===== src/rtl/strawman_rx_fsm.sv =====
// strawman_rx_fsm: rebuilds 1076-bit protocol packets from the 40-bit flit stream into a valid/ready output register.
// Optional mid-packet idle timeout is compiled in with STRAWMAN_RX_TIMEOUT_EN.
module strawman_rx_fsm #(
  parameter int DATA_LINE_WIDTH = 40,
  parameter int WORD_SIZE       = 32,
  parameter int TIMEOUT_CYCLES  = 64
) (
  input  logic                       clk,
  input  logic                       rst,
  input  logic [DATA_LINE_WIDTH-1:0] i_flit,
  input  logic                       i_flit_valid,
  output logic [1075:0]              o_protocol_bus,
  output logic                       o_valid,
  input  logic                       i_ready,
  output logic                       o_err,
  output logic                       o_overflow,
  output logic                       o_busy
);
  typedef enum logic [1:0] {IDLE, EX_ADDR, DATA, DONE} state_t;
  state_t r_state, w_next;
  logic r_mode, r_valid, r_err, r_ovf;
  logic [2:0] r_cmd, r_len;
  logic [31:0] r_addr;
  logic [1023:0] r_data;
  logic [5:0] r_f1, r_f2, r_cnt;
  logic [1075:0] r_bus;
  logic w_hdr, w_bad, w_last, w_load, w_tmo, w_err;
  if (DATA_LINE_WIDTH != 40 || WORD_SIZE != 32 || TIMEOUT_CYCLES < 1) begin : g_bad_cfg
    $error("strawman_rx_fsm: unsupported parameter set");
  end
  assign w_hdr  = r_state == IDLE && i_flit_valid && i_flit[1];
  assign w_bad  = i_flit[4:2] > 3'd2 || i_flit[7:5] > 3'd5;
  assign w_last = r_cnt == (6'd1 << r_len) - 6'd1;
  assign w_load = r_state == DONE && (!r_valid || i_ready);
`ifdef STRAWMAN_RX_TIMEOUT_EN
  localparam int TW = $clog2(TIMEOUT_CYCLES + 1);
  logic [TW-1:0] r_idle;
  logic w_wait;
  assign w_wait = r_state == EX_ADDR || r_state == DATA;
  assign w_tmo  = w_wait && !i_flit_valid && r_idle == TW'(TIMEOUT_CYCLES - 1);
  always_ff @(posedge clk)
    r_idle <= (rst || i_flit_valid || !w_wait || w_tmo) ? '0 : r_idle + 1'b1;
`else
  assign w_tmo = 1'b0;
`endif
  always_ff @(posedge clk)
    r_state <= rst ? IDLE : w_next;
  always_comb begin
    w_next = r_state;
    w_err  = 1'b0;
    case (r_state)
      IDLE:    if (w_hdr) begin
                 w_err  = w_bad;
                 w_next = w_bad ? IDLE :
                          (!i_flit[0] && i_flit[4:2] == 3'd0) ? DONE :
                          (i_flit[0] && i_flit[4:2] != 3'd2) ? EX_ADDR : DATA;
               end
      EX_ADDR: if (i_flit_valid) w_next = r_cmd == 3'd0 ? DONE : DATA;
      DATA:    if (i_flit_valid && w_last) w_next = DONE;
      default: w_next = IDLE;
    endcase
    if (w_tmo) begin
      w_next = IDLE;
      w_err  = 1'b1;
    end
  end
  always_ff @(posedge clk) begin
    if (rst) begin
      {r_mode, r_cmd, r_len, r_addr, r_data, r_f1, r_f2, r_cnt} <= '0;
      {r_bus, r_valid, r_err, r_ovf} <= '0;
    end else begin
      if (w_hdr && !w_bad) begin
        r_mode <= i_flit[0];
        r_cmd  <= i_flit[4:2];
        r_len  <= i_flit[7:5];
        r_addr <= (!i_flit[0] && i_flit[4:2] != 3'd2) ? i_flit[39:8] : 32'h0;
        r_f1   <= i_flit[0] ? i_flit[13:8] : 6'h0;
        r_f2   <= i_flit[0] ? i_flit[19:14] : 6'h0;
        r_data <= '0;
        r_cnt  <= '0;
      end
      if (r_state == EX_ADDR && i_flit_valid) r_addr <= i_flit[31:0];
      if (r_state == DATA && i_flit_valid) begin
        r_data[r_cnt[4:0] * WORD_SIZE +: WORD_SIZE] <= i_flit[WORD_SIZE-1:0];
        r_cnt <= r_cnt + 6'd1;
      end
      if (w_load) r_bus <= {r_f2, r_f1, r_data, r_addr, r_len, r_cmd, 1'b1, r_mode};
      r_valid <= w_load || (r_valid && !i_ready);
      if (r_state == DONE && !w_load) r_ovf <= 1'b1;
      r_err <= w_err;
    end
  end
  assign o_protocol_bus = r_bus;
  assign o_valid        = r_valid;
  assign o_err          = r_err;
  assign o_overflow     = r_ovf;
  assign o_busy         = r_state != IDLE;
endmodule


===== config.mk =====
export PLATFORM = ihp-sg13g2
export DESIGN_NAME = strawman_rx_fsm
export DESIGN_NICKNAME = d
export VERILOG_FILES = /design/src/rtl/strawman_rx_fsm.sv
export SDC_FILE = /design/constraint.sdc
export NUM_CORES = 2
export LEC_CHECK = 0
export BUFFER_PORTS_ARGS = -buffer_cell sg13g2_buf_2
export CORE_MARGIN = 35
export CORE_UTILIZATION = 40
export CTS_BUF_LIST = sg13g2_buf_8
export DETAILED_ROUTE_END_ITERATION = 10
export MAX_ROUTING_LAYER = Metal4
export PLACE_DENSITY = 0.71
export SLEW_MARGIN = 10
export SYNTH_ARGS = -nofsm -noshare
export SYNTH_HDL_FRONTEND = slang
export SYNTH_SLANG_ARGS = --single-unit
export TNS_END_PERCENT = 100

===== constraint.sdc =====
create_clock -name clk -period 4.1 [get_ports clk]
set_clock_uncertainty 0.1 [all_clocks]
set_input_delay 0.41 -clock clk [delete_from_list [all_inputs] [get_ports clk]]
set_output_delay 0.41 -clock clk [all_outputs]
set_load 0.02 [all_outputs]

; ---- Word level (Yosys, flattened, before mapping)
; Cells that the tools add are included.
[word_totals]
reg_bits = 2162
latch_bits = 0
mem_bits_rw = 0
romBits = 0
memories = 0
[op_classes]
addsub = 3
mul = 0
div = 0
n_lt_le_gt_ge = 2
n_eq_ne = 8
shift = 3
muxes = 19
bitwise = 2
n_reduce_logical = 28
[op_table]
columns = cell, count
row1 = 1024-bit two-way mux, 3
row2 = 1024-bit bitwise mux, 1
row3 = 32-bit by 34-bit variable shift with 1024-bit output (first input constant), 1
row4 = 32-bit by 34-bit variable part select with 1024-bit output, 1
row5 = 32-bit two-way mux, 3
row6 = 10-bit negation with 34-bit output, 1
row7 = 6-bit two-way mux, 4
row8 = 1-bit logical AND, 12
row9 = 2-bit two-way mux, 6
row10 = 6-bit by 1-bit adder with 6-bit output (second input constant), 1
row11 = 6-bit equality test, 1
row12 = 3-bit logical NOT, 2
row13 = 2-bit != test (second input constant), 3
row14 = 2-bit case mux with 3 select lines, 1
row15 = 2-bit nonzero test, 3
row16 = 1-bit by 3-bit left shift with 6-bit output (first input constant), 1
row17 = 6-bit by 1-bit subtractor with 6-bit output (second input constant), 1
row18 = 1-bit logical NOT, 5
row19 = 2-bit equality test (second input constant), 2
row20 = 3-bit by 2-bit > comparator with 1-bit output (second input constant), 1
row21 = 3-bit > comparator (second input constant), 1
row22 = 1-bit logical OR, 3
row23 = 3-bit by 2-bit != test with 1-bit output (second input constant), 1
row24 = 3-bit AND reduction, 1
row25 = 5 further kinds, 6

; ---- Depth between registers and ports, before layout
[logic_depth]
ltp_word = 8
depth_mapped = 13
ltp_nobuf = 6

; ---- Worst setup path before layout
; OpenSTA, ideal clock, no wires.
[synth_timing]
path_type = input -> register
start = input port i_flit[6]
end = register r_addr[14]
setup_ns = 0.127
arrival_time_ns = 1.418
t_required_ns = 3.873
setup_slack_ns = 2.455
path_stages = 10
path_buffers = 5
cell_sequence = buf_16 > a221oi_1 > buf_2 > and4_2 > buf_16 > and2_1 > buf_8 > buf_8 > a22oi_1 > a21oi_2
[synth_between]
elab_chain_len = 5
[synth_lines]
columns = item, line
row1 = from (decl), 10  ; input logic [DATA_LINE_WIDTH-1:0] i_flit,
row2 = 3-bit > comparator, 32  ; assign w_bad = i_flit[4:2] > 3'd2 || i_flit[7:5] > 3'd5;
row3 = 1-bit logical OR, 32
row4 = 1-bit logical NOT, 72  ; if (w_hdr && !w_bad) begin
row5 = 1-bit logical AND, 72
row6 = 2-bit nonzero test (no line), n/a
row7 = to (signal assigned), 76  ; r_addr <= (!i_flit[0] && i_flit[4:2] != 3'd2) ? i_flit[39:8] : 32'h0;
row8 = to (signal assigned), 82  ; if (r_state == EX_ADDR && i_flit_valid) r_addr <= i_flit[31:0];
row9 = to (decl), 23  ; logic [31:0] r_addr;
; No other way between the ends.
; A chain may end at the register's enable or synchronous reset.

; ---- Worst setup path in the final report
[layout_timing]
start = register r_cnt[4]
end = register r_data[743]
[layout_between]
elab_chain_len = 4
word_cells_on_any_way = 5
[layout_lines]
columns = item, line
row1 = from (decl), 25  ; logic [5:0] r_f1, r_f2, r_cnt;
row2 = from (signal assigned), 85  ; r_cnt <= r_cnt + 6'd1;
row3 = 10-bit negation with 34-bit output (*), 84  ; r_data[r_cnt[4:0] * WORD_SIZE +: WORD_SIZE] <= i_flit[WORD_SIZE-1:0];
row4 = 32-bit by 34-bit variable part select with 1024-bit output / 32-bit by 34-bit variable shift with 1024-bit output (equally long branches), 84
row5 = 1024-bit bitwise mux (*), 84
row6 = 1024-bit two-way mux (*), 83  ; if (r_state == DATA && i_flit_valid) begin
row7 = "to (signal, indexed assignment)", 84
row8 = to (decl), 24  ; logic [1023:0] r_data;
; Every way passes the cells marked *; elsewhere a longest branch is shown, timed or not.

==> flow_metrics.tcl <==
set metrics [dict create \
    outcome "finished with violations" \
    violations "max-fanout violations" \
    final_util_pct 48.0 \
    cap_violations 0 \
    ir_worst_vdd_mv 7.43 \
    finalInstanceArea_um2 197000 \
    grt_max_degree 17 \
    hpwl_mm 391 \
    synth_area_per_cell_um2 18.8 \
    cts_buffers 354 \
    drv_fanout 2 \
    arrival_ns 3.40 \
    min_period_ns 3.12 \
    grt_pass1_wl_mm 661 \
    worst-path-max-fanout 8 \
    finalCritPeriodShare_pct 76.2 \
    die_y_um 713 \
    ys_types 32 \
    synthMuxAreaShare_pct 0 \
    worstSetupPathType "register to register" \
    slew-limit-headroom_pct 63.5 \
    tapcell.inserted 0 \
    final_common_cell "nand2_1" \
    synth_xor_area_share_pct 0 \
    place_area_um2 187000 \
    cts_resized 0 \
    io_buffer_count 1123 \
    yosysSeqAreaShare_pct 64.1 \
    cp-start-kind "register" \
    finalHoldViolCount 0 \
    ant_nets 0 \
    cts_root_buffer "buf_8" \
    worst_pin_slew_ns 0.915 \
    dr.pass1.iters 5 \
    cts_num_sinks 2162 \
    route.detailed.drc 0 \
    clockBufferDepth 4 \
    io_pins 1124 \
    yosys_warnings 1 \
    start_util_pct 40.3 \
    grt_pass1_vias 74100 \
    wl_mm 485 \
    setup_tns_ns 0 \
    row_count 169 \
    synth_compound_area_share_pct 13.0 \
    critical-path-top-delay-family "simple AND/OR/NAND/NOR gates" \
    cts_htree_levels 6 \
    grt_use_total_pct 16.2 \
    dr.first_iter.drc_count 4378 \
    hold_depth 3 \
    clk_latency_ns 0.53 \
    grt_overflow 0 \
    die_x_um 713 \
    synthCells 8774 \
    wire_per_inst_um 38.3 \
    path_cells "or3_1, or3_1, buf_1, buf_1, buf_1, and2_1, nand2_1, o21ai_1" \
    cp_common_cell "buf_1" \
    layout-drive-gt1-share_pct 13.2 \
    synth_seq_cells 2162 \
    synth_comb_area_leader "simple AND/OR/NAND/NOR gates" \
    maxSlewViolCount 0 \
    crit_cells 8 \
    viasPerCell 5.70 \
    place.gp.congestion 0.776 \
    end_kind "register" \
    rsz0062_at_grt "false" \
    hold_path_class "input port to register" \
    powerDensity_nw_per_um2 215 \
    area_growth_pct 19.3 \
    layout_common_cells "2442 x nand2_1, 2162 x dfrbpq_1, 2162 x tiehi" \
    cts_hold_buffers 18 \
    fmax_mhz 320 \
    required_ns 4.38 \
    die_area_um2 508000 \
    post-cts-setup-buffer-count 0 \
    p_leak_nw 14200 \
    setup_viol 0 \
    path_clk_slew_ns 0.03 \
    cpPeakStageDelay_ns 0.75 \
    nets 12600 \
    cts_tree "built" \
    vias 72100 \
    antenna_found_initial 14 \
    synth-simple-area-share_pct 15.5 \
    cp_slowest_cell "nand2_1" \
    core_area_um2 410000 \
    rr_worst_depth 8 \
    path_buf_inv 3 \
    netlist_area_um2 165000 \
]
[metal layers]
| layer | global-route usage [%] | vias to the layer above | wire [µm] | part of all wire, % |
|---|---|---|---|---|
| Metal5 | - | - | 0 | 0 |
| Metal4 | 0.212 | 0 | 14300 | 2.9 |
| Metal3 | 21.7 | 1603 | 246000 | 51 |
| Metal2 | 25.5 | 34000 | 225000 | 46 |
| Metal1 | - | 36500 | - | - |
[worst paths after layout]
path / from / endpoint / slack [ns]
worst max register to register: r_cnt[4] / r_data[743] / 0.98
worst min-delay path: i_flit[31] / r_addr[31] / 0.15
worst max-delay path: r_cnt[4] / r_data[743] / 0.98
worst min register to register: r_data[168] / r_data[168] / 0.18
[worst min-delay path, cell delays in order]
cell	delay, ns
buf_2	0.21
nand2_1	0.07
a21oi_1	0.06
[power by group]
part | internal (mW) | total, mW | switching [mW]
clock | 7.28 | 13.0 | 5.67
combinational | 0.112 | 0.851 | 0.738
sequential | 28.5 | 28.5 | 0.00728
[cell type report]
| cell class | instances | area, µm² |
|---|---|---|
| repair buffers | 2241 | 18600 |
| flip-flops and latches | 2162 | 106000 |
| multi-input cells | 5656 | 47200 |
| diodes | 5 | 27.2 |
| fillers | 23600 | 213000 |
| clock inverters | 6 | 39.9 |
| inverters | 9 | 50.8 |
| tie cells | 2162 | 15700 |
| clock buffers | 405 | 9550 |
[registers in the layout, summed over array words and instances, names as in the netlist]
name and flops:
o_valid 1, r_state 2, r_len 3, r_cnt 6, o_protocol_bus 1076, r_data 1024, r_addr 32, o_overflow 1
r_mode 1, r_f2 6, r_cmd 3, r_f1 6, o_err 1
[cell families after synthesis]
kind of cell | count (synthesis)
flip-flops | 2162
buffers and inverters | 955
AO/OA/AOI/OAI | 2213
other | 1
AND/OR/NAND/NOR | 3443
[cell usage after synthesis]
library cell	instances	share of area, %
a21oi_1	1134	6.2
a21oi_2	8	0.070
a221oi_1	3	0.026
a22oi_1	800	5.3
and2_1	37	0.20
and3_1	2	0.015
and4_2	1	0.0099
buf_1	293	1.3
buf_16	22	0.60
buf_2	292	1.6
buf_4	189	1.7
buf_8	150	2.1
dfrbpq_1	2162	64
inv_1	8	0.026
inv_2	1	0.0044
nand2_1	2442	11
nand2_2	64	0.42
nand2b_1	4	0.022
nand3_1	17	0.093
nand3b_1	2	0.015
nand4_1	2	0.013
nor2_1	792	3.5
nor2_2	38	0.25
nor2b_1	14	0.077
nor2b_2	2	0.015
nor3_1	8	0.044
nor4_1	3	0.020
o21ai_1	268	1.5
or2_1	9	0.049
or3_1	5	0.038
or4_1	1	0.0088
tiehi	1	0.0044
[metrics by stage]
step,hold slack (ns),cells,worst slack [ns],power [mW]
final,0.151,12600,0.976,42.4
after detailed placement,0.175,12200,0.966,29.6
after global placement,0.169,12200,0.977,29.6
after global routing,0.0231,12600,0.760,43.1
after CTS,0.00345,12600,0.961,42.2
after floorplan,0.162,10900,2.46,29.4
Note: power is estimated with default switching activity, not from simulation.
